<file path="config.mk">
export PLATFORM = asap7
export DESIGN_NAME = tdm_demux_1x2
export DESIGN_NICKNAME = d
export VERILOG_FILES = /design/src/rtl/tdm_demux_1x2_pkg.sv /design/src/rtl/tdm_demux_1x2_slot_fsm.sv /design/src/rtl/tdm_demux_1x2.sv
export SDC_FILE = /design/constraint.sdc
export NUM_CORES = 1
export LEC_CHECK = 0
export CAP_MARGIN = 10
export CORE_ASPECT_RATIO = 2
export CORE_MARGIN = 0.75
export CORE_UTILIZATION = 24
export CORNER = TC
export DETAILED_ROUTE_END_ITERATION = 12
export DONT_BUFFER_PORTS = 1
export GPL_ROUTABILITY_DRIVEN = 0
export GPL_TIMING_DRIVEN = 0
export SLEW_MARGIN = 30
export SYNTH_ARGS = -nofsm -noshare
export SYNTH_HDL_FRONTEND = slang
export SYNTH_SLANG_ARGS = --single-unit
</file>
<file path="constraint.sdc">
# times in ps, capacitances in fF
create_clock -name clk -period 220 [get_ports clk]
set_input_delay 11 -clock clk [delete_from_list [all_inputs] [get_ports clk]]
set_output_delay 11 -clock clk [all_outputs]
set_load 2 [all_outputs]
</file>
<file path="src/rtl/tdm_demux_1x2_pkg.sv">
// Shared definitions for the 1:2 TDM demultiplexer: slot-tracking states and
// default datapath widths.
package tdm_demux_1x2_pkg;

  // Default sample width and completed-frame counter width.
  localparam int DEF_WIDTH = 8;
  localparam int DEF_CNT_W = 8;

  // Slot-tracking state, fixed 2-bit encoding.
  typedef enum logic [1:0] {
    ST_HUNT     = 2'd0,
    ST_EXPECT_A = 2'd1,
    ST_EXPECT_B = 2'd2
  } slot_state_e;

  // True when the tracker holds frame alignment.
  function automatic logic is_locked(input slot_state_e st);
    return (st != ST_HUNT);
  endfunction

endpackage

</file>
<file path="src/rtl/tdm_demux_1x2_slot_fsm.sv">
// Slot tracker: follows the A/B slot order of the incoming stream using the
// sync marker and issues single-cycle capture / error / frame strobes.
module tdm_demux_1x2_slot_fsm
  import tdm_demux_1x2_pkg::*;
(
  input  logic        clk,
  input  logic        rst,
  input  logic        in_valid,
  input  logic        in_sync,
  output slot_state_e state,
  output logic        capture_a,
  output logic        capture_b,
  output logic        err,
  output logic        frame_inc
);

  slot_state_e state_q;
  slot_state_e state_d;

  // State register; reset returns to hunting for a sync marker.
  always_ff @(posedge clk) begin
    if (rst) begin
      state_q <= ST_HUNT;
    end else begin
      state_q <= state_d;
    end
  end

  // Next-state and strobe decode; idle cycles leave everything untouched.
  always_comb begin
    state_d   = state_q;
    capture_a = 1'b0;
    capture_b = 1'b0;
    err       = 1'b0;
    frame_inc = 1'b0;
    if (in_valid) begin
      case (state_q)
        ST_HUNT: begin
          // Non-sync samples are dropped until a marker is seen.
          if (in_sync) begin
            capture_a = 1'b1;
            state_d   = ST_EXPECT_B;
          end
        end
        ST_EXPECT_A: begin
          if (in_sync) begin
            capture_a = 1'b1;
            state_d   = ST_EXPECT_B;
          end else begin
            // Alignment lost: drop the sample and start hunting again.
            err     = 1'b1;
            state_d = ST_HUNT;
          end
        end
        ST_EXPECT_B: begin
          if (in_sync) begin
            // B slot missing: treat this sample as the new A, keep waiting for B.
            err       = 1'b1;
            capture_a = 1'b1;
            state_d   = ST_EXPECT_B;
          end else begin
            capture_b = 1'b1;
            frame_inc = 1'b1;
            state_d   = ST_EXPECT_A;
          end
        end
        default: begin
          state_d = ST_HUNT;
        end
      endcase
    end
  end

  assign state = state_q;

endmodule

</file>
<file path="src/rtl/tdm_demux_1x2.sv">
// 1:2 TDM demultiplexer: steers an A,B,A,B sample stream onto two registered
// channel outputs, tracks framing via the sync marker, flags slot errors and
// counts completed frames.
module tdm_demux_1x2
  import tdm_demux_1x2_pkg::*;
#(
  parameter int WIDTH = DEF_WIDTH,
  parameter int CNT_W = DEF_CNT_W
) (
  input  logic             clk,
  input  logic             rst,
  input  logic             in_valid,
  input  logic [WIDTH-1:0] in_data,
  input  logic             in_sync,
  output logic [WIDTH-1:0] out_a,
  output logic             out_a_valid,
  output logic [WIDTH-1:0] out_b,
  output logic             out_b_valid,
  output logic             sync_err,
  output logic             locked,
  output logic [CNT_W-1:0] frame_cnt
);

  slot_state_e state;
  logic        capture_a;
  logic        capture_b;
  logic        err;
  logic        frame_inc;

  logic [WIDTH-1:0] out_a_q;
  logic [WIDTH-1:0] out_b_q;
  logic             out_a_valid_q;
  logic             out_b_valid_q;
  logic             sync_err_q;
  logic [CNT_W-1:0] frame_cnt_q;

  tdm_demux_1x2_slot_fsm u_slot_fsm (
    .clk       (clk),
    .rst       (rst),
    .in_valid  (in_valid),
    .in_sync   (in_sync),
    .state     (state),
    .capture_a (capture_a),
    .capture_b (capture_b),
    .err       (err),
    .frame_inc (frame_inc)
  );

  // Channel data registers: hold the last captured sample of each channel.
  always_ff @(posedge clk) begin
    if (rst) begin
      out_a_q <= '0;
      out_b_q <= '0;
    end else begin
      if (capture_a) begin
        out_a_q <= in_data;
      end
      if (capture_b) begin
        out_b_q <= in_data;
      end
    end
  end

  // Single-cycle pulses registered from the tracker strobes.
  always_ff @(posedge clk) begin
    if (rst) begin
      out_a_valid_q <= 1'b0;
      out_b_valid_q <= 1'b0;
      sync_err_q    <= 1'b0;
    end else begin
      out_a_valid_q <= capture_a;
      out_b_valid_q <= capture_b;
      sync_err_q    <= err;
    end
  end

  // Completed-frame counter, wraps naturally at its width.
  always_ff @(posedge clk) begin
    if (rst) begin
      frame_cnt_q <= '0;
    end else if (frame_inc) begin
      frame_cnt_q <= frame_cnt_q + CNT_W'(1);
    end
  end

  assign out_a       = out_a_q;
  assign out_b       = out_b_q;
  assign out_a_valid = out_a_valid_q;
  assign out_b_valid = out_b_valid_q;
  assign sync_err    = sync_err_q;
  assign frame_cnt   = frame_cnt_q;
  // State is itself a register, so this decode is glitch-free and valid the
  // cycle after the first accepted sync.
  assign locked      = is_locked(state);

endmodule
</file>
## Word-level counts from Yosys, hierarchy flattened

Cells that the tools add are included.

| word-level totals | value |
|---|---|
| bits in registers | 29 |
| bits in latches | 0 |
| RAM bits | 0 |
| bits in read-only memories | 0 |
| input bits | 12 |
| logic and storage cells | 28 |
| memories kept | 0 |

| cells by class | value |
|---|---|
| add/sub/neg operators | 1 |
| multipliers | 0 |
| div/mod/pow operators | 0 |
| $lt $le $gt $ge | 0 |
| eq/ne operators | 3 |
| shift operators | 0 |
| mux-type cells | 11 |
| bitwise gates (word level) | 1 |
| reduce and logical (&&, ||, !) cells | 5 |

Operator list:

| kind | count |
|---|---|
| 8-bit by 1-bit adder with 8-bit output, second input constant | 1 |
| 1-bit 2-to-1 mux | 6 |
| 2-bit 2-to-1 mux | 3 |
| 2-bit case mux with 3 select lines | 1 |
| 3-bit OR reduction | 1 |
| 2-bit by 1-bit equality test with 1-bit output, second input constant | 1 |
| 2-bit equality test, second input constant | 1 |
| 2-bit zero test | 1 |
| 2-bit != test, second input constant | 1 |
| 1-bit case mux with 2 select lines | 1 |
| 2-bit AND reduction | 1 |
| 2-bit nonzero test | 1 |
| 2-bit OR reduction | 1 |
| 1-bit inverter | 1 |

## Depth between registers and ports, before layout

Gate-level depths: netlist of run 1.

| depth | value |
|---|---|
| word-level depth | 4 |
| gate-level depth with buffers | 6 |

## Modules after synthesis

Synthesis of run 1 repeated with hierarchy kept, for this count alone.

| second synthesis, totals | value |
|---|---|
| cells, all modules | 146 |
| area total of the unflattened synthesis | 17.817 µm² |

By module, submodules not included:

| module | instances | cells an instance | area an instance (µm²) | sequential area each (µm²) |
|---|---|---|---|---|
| tdm_demux_1x2 | 1 | 129 | 15.965 | 7.873 |
| tdm_demux_1x2_slot_fsm | 1 | 17 | 1.852 | 0.583 |

## Worst setup path before layout of run 1

OpenSTA, ideal clock, no wires.

| timing | value |
|---|---|
| path kind | reg-to-reg |
| start point | register frame_cnt_q[1] (netlist: frame_cnt[1]) |
| end point | register frame_cnt_q[7] (netlist: frame_cnt[7]) |
| arrival | 206.5 ps |
| setup slack | -6.6 ps |
| cell stages (with the launch flop) | 6 |
| period minus slack after synthesis | 226.6 ps |
| cells stage by stage | DFFHQNx1 OR3x1 OR5x1 BUFx6f OAI21x1 AND3x2 |

| between the ends | value |
|---|---|
| word-level cells in the longest chain between the ends | 1 |

RTL lines:

| what | line | RTL |
|---|---|---|
| from (decl) | tdm_demux_1x2.sv:35 | `logic [CNT_W-1:0] frame_cnt_q;` |
| from (signal assigned) | tdm_demux_1x2.sv:82 | `frame_cnt_q <= frame_cnt_q + CNT_W'(1);` |
| 8-bit by 1-bit adder with 8-bit output | tdm_demux_1x2.sv:82 |  |

No other way between the ends.
A chain may end at the register's enable or synchronous reset.

## Worst setup path after layout of run 1

| timing | value |
|---|---|
| start point | register frame_cnt_q[2] (netlist: frame_cnt[2]) |
| end point | register frame_cnt_q[7] (netlist: frame_cnt[7]) |

Same word-level chain as after synthesis.

==> out/results.txt, run 1 <==
Clock Skews: 2.21 ps
share of cells above drive strength 1: 40.4%
maxcap violations: 0
Port Buffers: 0
crit path max fanout: 10
clk root buf: BUFx4
crit-path max cell delay: 55 ps
Fmax: 4690 MHz
final WL: 354 um
Seq/Total Area, Yosys: 48.5%
critical path arrival: 255 ps
die width: 7.52 um
Rows: 44
CTS Buffer Depth: 2
Syn-to-layout area delta: 31.2%
Synthesis Warnings: 1
Mapped Area: 17.4 um^2
Hold Crit Class: in -> reg
Crit path required time: 261 ps
CP endpoint kind: flip-flop
Core Box Area: 71.2 um^2
Startpoint Class: flip-flop
Initial DRC Count: 8
via count: 1,233
Setup WS pre-CTS: -14.9 ps
largest net degree at the start of global routing: 11
Multi-input gate area: 6.95 um^2
Vias/cell: 4.76
CTS tree: done
Die Y: 13.5 um
Area contributors post-synth: DFFHQNx1 (49%), OA211x2 (13%), NAND2x1 (9.5%)
diodes inserted: 0
crit-path cells: OR3x1 > OR5x1 > BUFx6f > OAI21x1 > AND3x2
Avg Inst Size Synth: 0.128 um^2
Max stage delay cell, worst path: DFFHQNx1
syn nets: 148
register area: 8.46 um^2
Setup WS post-layout: 6.60 ps
outcome: complete, no violations
count leader, synth: INVx1
Max Slew Vio Count: 0
Synth cell types: 21
Tightest Pin Transition: 43.2 ps
CTS sink count: 29
Avg WL per Cell: 1.37 um
cts bufs inserted: 5
dpl hpwl: 268 um
Die Area: 102 um^2
# H-tree levels: 2
Final period util: 97.0%
Post-Synthesis Cells: 136
Lkg Pwr: 0.0193 uW
GRT Total Usage: 4.63%
CP Class: reg -> reg
VDD IR-drop max: 1.82 mV
Hold Vio Cnt, Final: 0
worst reg-to-reg setup slack: 7 ps
I/O pins: 40
Skew-Pair Late Insertion Delay: 53 ps
first-pass GRT wire length: 562 um
post-route cell area: 22.9 um^2
crit-path leading delay family: simple AND/OR/NAND/NOR gates
RSZ-0062 raised after global routing: false
post-synth top area cell: DFFHQNx1
Tmin final: 213 ps
Async SR Flop Fraction: 0%
Initial Util: 24.5%
Pre-antenna DRT Iters: 2
critical path buffer and inverter count: 1
Fill cells: 376
Commonest cells post-synth: INVx1 (32), DFFHQNx1 (29), OA211x2 (20)
synthesized flop and latch total: 29
DRC: 0
Placed Instance Area: 20.0 um^2
clk slew on worst S/H paths: 19 ps
total grt overflow: 0
pwr dens: 13,300 nW/um^2
Final setup viols: 0
Slew HR: 86.5%
dominant synthesized flop cell: DFFHQNx1
fin nets: 182
Synth top area share: 48.5%
Routed Antenna Nets: 0
vias in the first global route: 1,289
==> layout make-up <==
cell class,instances,share of cell area [%]
inverters,32,6.12
well taps,88,11.2
multi-input cells,68,30.4
flip-flops and latches,29,37.0
clock buffers,8,3.19
repair buffers,27,8.93
plain buffers,7,3.13
==> cell usage in the layout (no fill, tap or decap), types with 2 or more instances in the layout <==
| cell | count |
|---|---|
| NAND2x1 | 19 |
| OR3x1 | 5 |
| DFFHQNx1 | 29 |
| OA21x2 | 2 |
| OA211x2 | 20 |
| BUFx3 | 6 |
| NOR2x1 | 4 |
| BUFx6f | 2 |
| AND2x2 | 2 |
| INVx1 | 32 |
| BUFx4 | 5 |
| BUFx2 | 28 |
| AND3x1 | 3 |
| OAI21x1 | 5 |
==> per-stage QoR <==
| stage | hold WS [ps] | setup TNS [ps] | std cells | power, uW | utilization (%) |
|---|---|---|---|---|---|
| 6_report | 2.55 | 0 | 259 | 305 | 32.1 |
| 5_1_grt | 2.27 | 0 | 259 | 313 | 32.1 |
| 4_1_cts | 0.781 | 0 | 259 | 306 | 32.0 |
| 3_5_place_dp | 8.78 | -228 | 224 | 195 | 28.1 |
| 3_3_place_gp | 8.67 | -199 | 224 | 195 | 28.1 |
| 2_1_floorplan | 8.17 | -7.16 | 136 | 192 | - |
==> logic make-up after synthesis <==
logic type,after synthesis,synth area share [%]
flops,29,48.5
xor+xnor,2,1.92
simple gates,37,18.9
buf+inv,39,11.5
compound gates,29,19.1
==> registers in the layout, summed over array words and instances (netlist names) <==
register / flops
sync_err: 1
frame_cnt: 8
out_b_valid: 1
u_slot_fsm.state: 2
out_b: 8
out_a: 8
out_a_valid: 1
==> power by group <==
part	leakage [uW]	internal, uW	switching, uW	total [uW]
sequential	0.00642	162	3.58	166
clock	0.000801	54.2	51.8	106
combinational	0.0121	16.1	16.7	32.8
==> timing repair <==
| item | in CTS | in global routing |
|---|---|---|
| resized for setup | 1 | 3 |
| setup buffers | 5 | 0 |
| hold endpoints to repair | 25 | 0 |
| hold buffers | 22 | 0 |
| setup endpoints to repair | 24 | 10 |
==> worst register-to-register path: cells and delay by family, from the launching register on <==
family	cells	stage delay, ps
simple gates	3	108
flops	1	55
buf+inv	1	26
compound gates	1	14
==> metal layers <==
metal  up-vias  global-route usage [%]  wire (um)
M6           0                       0          0
M4          32                    1.14         18
M1         498                       -          -
M7           -                       0          0
M5           0                    3.81         30
M2         638                    7.60        120
M3          65                    10.1        183
==> path summary, 6_finish.rpt <==
check / from / to / cells after the start
min: in_valid / u_slot_fsm.state[1] / 4
min reg2reg: frame_cnt[2] / frame_cnt[2] / 2
max: frame_cnt[2] / frame_cnt[7] / 5
max reg2reg: frame_cnt[2] / frame_cnt[7] / 5
Power figures use the tool's default switching activity.
==> run 2: changes to the inputs <==
--- a/config.mk
+++ b/config.mk
@@ -5,6 +5,7 @@
 export SDC_FILE = /design/constraint.sdc
 export NUM_CORES = 1
 export LEC_CHECK = 0
+export ABC_AREA = 1
 export CAP_MARGIN = 10
 export CORE_ASPECT_RATIO = 2
 export CORE_MARGIN = 0.75
==> out/results.txt, run 2 <==
outcome: complete, no violations
Syn-to-layout area delta: 30.7%
Commonest cells post-synth: INVx1 (30), DFFHQNx1 (29), OA21x2 (26)
Final setup viols: 0
Hold Crit Class: in -> reg
final WL: 407 um
Final period util: 98.1%
Hold Vio Cnt, Final: 0
Area contributors post-synth: DFFHQNx1 (43%), OA21x2 (14%), INVx1 (6.7%)
CTS Buffer Depth: 2
pwr dens: 12,100 nW/um^2
Tightest Pin Transition: 56.1 ps
share of cells above drive strength 1: 51.3%
launching point of the worst reg2reg path: u_slot_fsm.state[0]
hold endpoint: u_slot_fsm.state[1]
CTS tree: done
Pre-antenna DRT Iters: 2
Tmin final: 216 ps
syn nets: 168
Die Y: 14.3 um
dominant synthesized flop cell: DFFHQNx1
Synth top area share: 43.0%
most frequent cells in the layout: BUFx2 (35), INVx1 (30), DFFHQNx1 (27)
Initial Util: 24.3%
Setup WS pre-CTS: -15.1 ps
r2r endpoint: frame_cnt[4]
main combinational cell family by area after synthesis: simple AND/OR/NAND/NOR gates
clk slew on worst S/H paths: 18 ps
Startpoint Class: flip-flop
Seq/Total Area, Yosys: 43.0%
Compound-Gate Fraction of Synth Area: 18.4%
CP Class: reg -> reg
CTS sink count: 29
Fill cells: 418
clk root buf: BUFx4
Fmax: 4630 MHz
Clock Skews: 2.37 ps
I/O pins: 40
cts bufs inserted: 5
Core Box Area: 80.9 um^2
Rows: 47
crit path max fanout: 5
# H-tree levels: 2
worst reg-to-reg setup slack: 4 ps
post-route cell area: 25.7 um^2
Routed Antenna Nets: 0
synthesized flop and latch total: 29
Cell Count, Final, Fillers Out: 291
setup_tns: 0 ps
total grt overflow: 0
Setup WS post-layout: 4.08 ps
die width: 7.90 um
via count: 1,270
post-synthesis xor/xnor area fraction: 0%
DRC: 0
Vias/cell: 4.36
maxcap violations: 0
worst hold start: rst
RSZ-0062 raised after global routing: true
dpl hpwl: 296 um
final core occ: 31.8%
Lkg Pwr: 0.0229 uW
Crit path required time: 263 ps
Post-Synthesis Cells: 156
Skew-Pair Late Insertion Delay: 53 ps
Slew HR: 82.5%
placed instance count: 250
first-pass GRT wire length: 644 um
VDD IR-drop max: 2.88 mV
Avg Inst Size Synth: 0.126 um^2
Synthesis Warnings: 1
Placed Instance Area: 22.4 um^2
largest net degree at the start of global routing: 11
Die Area: 113 um^2
fin nets: 209
CP endpoint kind: flip-flop
Synth cell types: 21
area share of and/or/nand/nor cells after synthesis: 26.5%
GRT Total Usage: 4.87%
Avg WL per Cell: 1.40 um
worst reg2reg path depth: 7
adder-cell share of the synthesized area: 0%
post-synth top area cell: DFFHQNx1
vias in the first global route: 1,367
commonest non-fill, non-tap cell in the layout: BUFx2
Max Slew Vio Count: 0
Port Buffers: 0
Mapped Area: 19.7 um^2
diodes inserted: 0
Initial DRC Count: 11
critical path arrival: 259 ps
Worst Hold Depth: 3
count leader, synth: INVx1
Async SR Flop Fraction: 0%
run 2: cell count changes after synthesis, moves of 8 or more:
| cell | before | now |
|---|---|---|
| OA21x2 | 2 | 26 |
| OA211x2 | 20 | 0 |
| AND2x2 | 2 | 12 |
| NOR2x1 | 4 | 13 |
| NAND2x1 | 19 | 11 |
run 2: worst max-delay path by stage:
| stage | end | cells after the start | from |
|---|---|---|---|
| 6_report | frame_cnt[4] | 7 | u_slot_fsm.state[0] |
| 5_1_grt | frame_cnt[4] | 7 | u_slot_fsm.state[0] |
| 4_1_cts | frame_cnt[4] | 7 | u_slot_fsm.state[0] |
| 3_5_place_dp | frame_cnt[0] | 6 | u_slot_fsm.state[1] |
| 3_3_place_gp | frame_cnt[0] | 6 | u_slot_fsm.state[1] |
| 2_1_floorplan | frame_cnt[4] | 7 | u_slot_fsm.state[0] |
run 2: cells by family after synthesis:
family,count (synthesis)
AO/OA/AOI/OAI,36
AND/OR/NAND/NOR,52
buffers and inverters,39
flip-flops,29
run 2: layout make-up:
class	instances	area [um^2]	area share (%)
timing repair buffer	34	2.51	9.76
clock buffer	7	0.700	2.72
buffer	6	0.846	3.29
tap	94	2.74	10.7
multi-input combinational	88	8.88	34.6
inverter	33	1.53	5.96
sequential	29	8.49	33.0
run 2: power by group:
group | leakage [uW] | switching (uW) | total (uW) | internal [uW]
Clock | 0.000801 | 52.8 | 107 | 53.7
Sequential | 0.00651 | 2.94 | 164 | 162
Combinational | 0.0156 | 20.0 | 40.4 | 20.4
Total | 0.0229 | 75.7 | 311 | 236
run 2: through the flow:
step,power [uW],hold WS (ps)
final,311,0.000930
after global routing,321,2.07
after CTS,316,0.767
after detailed placement,199,10.4
after global placement,199,10.5
after floorplan,196,8.01
run 2: repair_timing:
item | CTS | global route
hold buffers | 32 | 0
hold endpoints to repair | 25 | 0
setup buffers | 0 | 2
pin swaps | 1 | 1
resized for setup | 3 | 0
gates cloned | 0 | 0
endpoints found under the setup margin | 12 | 10
run 2: worst max-delay path, stage by stage, from the launching register on:
cell and delay, ps:
DFFHQNx2 80, INVx4 16, NOR2x2 13, NAND2x2 21, BUFx12f 21, NOR2x2 11, NAND2x1 14, AND3x2 29
run 2: metal layers:
layer	up-vias	track usage, %	share of wire, %	routed length (um)
M2	635	7.93	32	129
M1	554	-	-	-
M6	0	0	0	0
M7	-	0	0	0
M5	0	2.76	5.4	22
M4	25	1.78	7.4	30
M3	56	11.0	55	224
==> run 3: changes to the inputs <==
==> constraint.sdc (replaced) <==
# times in ps, capacitances in fF
create_clock -name clk -period 188 [get_ports clk]
set_input_delay 9.4 -clock clk [delete_from_list [all_inputs] [get_ports clk]]
set_output_delay 9.4 -clock clk [all_outputs]
set_load 2 [all_outputs]
==> out/results.txt, run 3 (same netlist as run 2, synthesis figures left out) <==
outcome: finished, violations left
failing checks: negative setup slack
clk root buf: BUFx4
Core Box Area: 80.9 um^2
CP Class: reg -> reg
Cell Count, Final, Fillers Out: 302
CTS sink count: 29
maxcap violations: 0
register area: 8.49 um^2
Fill cells: 423
crit path max fanout: 5
Die Y: 14.3 um
GRT Total Usage: 5.13%
launching point of the worst reg2reg path: u_slot_fsm.state[0]
Rows: 47
Clock Skews: 3.91 ps
Final period util: 112%
dpl hpwl: 299 um
Worst Hold Depth: 5
Max Slew Vio Count: 0
via count: 1,360
final WL: 419 um
crit-path cells: INVx4 > NOR2x2 > NAND2x2 > BUFx12f > NOR2x2 > NAND2x1 > AND3x2
first-pass GRT wire length: 668 um
vias in the first global route: 1,447
Total Power: 393 uW
CP endpoint kind: flip-flop
Die Area: 113 um^2
Final setup viols: 26
total grt overflow: 0
Setup WS post-layout: -23.0 ps
worst reg2reg path depth: 7
WHS: 3.33 ps
commonest non-fill, non-tap cell in the layout: BUFx2
CTS tree: done
I/O pins: 40
Tmin final: 211 ps
# H-tree levels: 2
crit-path max cell delay: 81 ps
most frequent cells in the layout: BUFx2 (38), INVx1 (30), DFFHQNx1 (27)
Vias/cell: 4.50
setup_tns: -370 ps
Avg WL per Cell: 1.39 um
RSZ-0062 raised after global routing: true
Lkg Pwr: 0.0263 uW
share of cells above drive strength 1: 59.1%
Routed Antenna Nets: 0
diodes inserted: 0
clk slew on worst S/H paths: 22 ps
Multi-input gate area: 9.81 um^2
Slew HR: 81.1%
final core occ: 34.4%
Pre-antenna DRT Iters: 2
VDD IR-drop max: 3.34 mV
DRC: 0
fin nets: 219
pwr dens: 14,100 nW/um^2
Fmax: 4740 MHz
Syn-to-layout area delta: 41.6%
Max stage delay cell, worst path: DFFHQNx2
Startpoint Class: flip-flop
Skew-Pair Late Insertion Delay: 56 ps
placed instance count: 250
Crit path required time: 235 ps
largest net degree at the start of global routing: 11
die width: 7.90 um
Initial DRC Count: 17
Tightest Pin Transition: 60.6 ps
worst hold start: in_sync
cts bufs inserted: 5
Hold Crit Class: in -> reg
CP most frequent cell: NOR2x2
CTS Buffer Depth: 2
critical path arrival: 258 ps
Port Buffers: 0
Hold Vio Cnt, Final: 0
Initial Util: 24.3%
Critical Path Start: u_slot_fsm.state[0]
[run 3: changes by cell type in the layout (fill, tap and decap cells not counted), sizes merged]
cell,previous run,this run
INV,33,35
BUF,47,56
[run 3: metal layers]
metal	track usage (%)	part of all wire (%)	up-vias	routed length, um
M5	2.90	5.5	0	23
M2	8.12	32	706	132
M4	2.47	7.2	23	30
M1	-	-	575	-
M3	11.4	55	56	232
M6	0	0	0	0
M7	0	0	-	0
[run 3: worst paths after layout]
kind | endpoint | slack (ps)
setup / recovery | frame_cnt[4] | -23
hold / removal | frame_cnt[3] | 3
setup reg to reg | frame_cnt[4] | -23
hold reg to reg | frame_cnt[1] | 66
[run 3: critical path: cells and delay by family (launching register included)]
kind          cells  cell delay, ps
simple gates      5              83
flops             1              81
buf+inv           2              36
[run 3: final cells by class]
class / count / share of cell area [%]
Inverter: 33 / 5.50
Timing Repair Buffer: 46 / 13.8
Clock buffer: 6 / 2.57
Clock inverter: 2 / 0.524
Sequential cell: 29 / 30.5
Tap cell: 94 / 9.85
Multi-Input combinational cell: 88 / 35.3
Buffer: 4 / 1.99
[run 3: through the flow]
| stage | setup slack [ps] | area (um^2) |
|---|---|---|
| 2_1_floorplan | -24.4 | 20.2 |
| 3_3_place_gp | -37.1 | 22.9 |
| 3_5_place_dp | -38.4 | 22.9 |
| 4_1_cts | -24.3 | 27.8 |
| 5_1_grt | -27.2 | 27.8 |
| 6_report | -23.0 | 27.8 |
[run 3: report_power, final]
| part | switching (uW) | internal (uW) | total, uW |
|---|---|---|---|
| logic | 26.8 | 29.0 | 55.8 |
| registers | 4.14 | 189 | 193 |
| clock network | 69.9 | 74.4 | 144 |
| total | 101 | 292 | 393 |
[run 3: timing repair]
action,CTS,global route
pin swaps,7,8
hold endpoints to repair,26,0
hold buffers,36,0
resized for setup,12,5
setup buffers,8,0
setup endpoints to repair,25,27
gates cloned,2,0
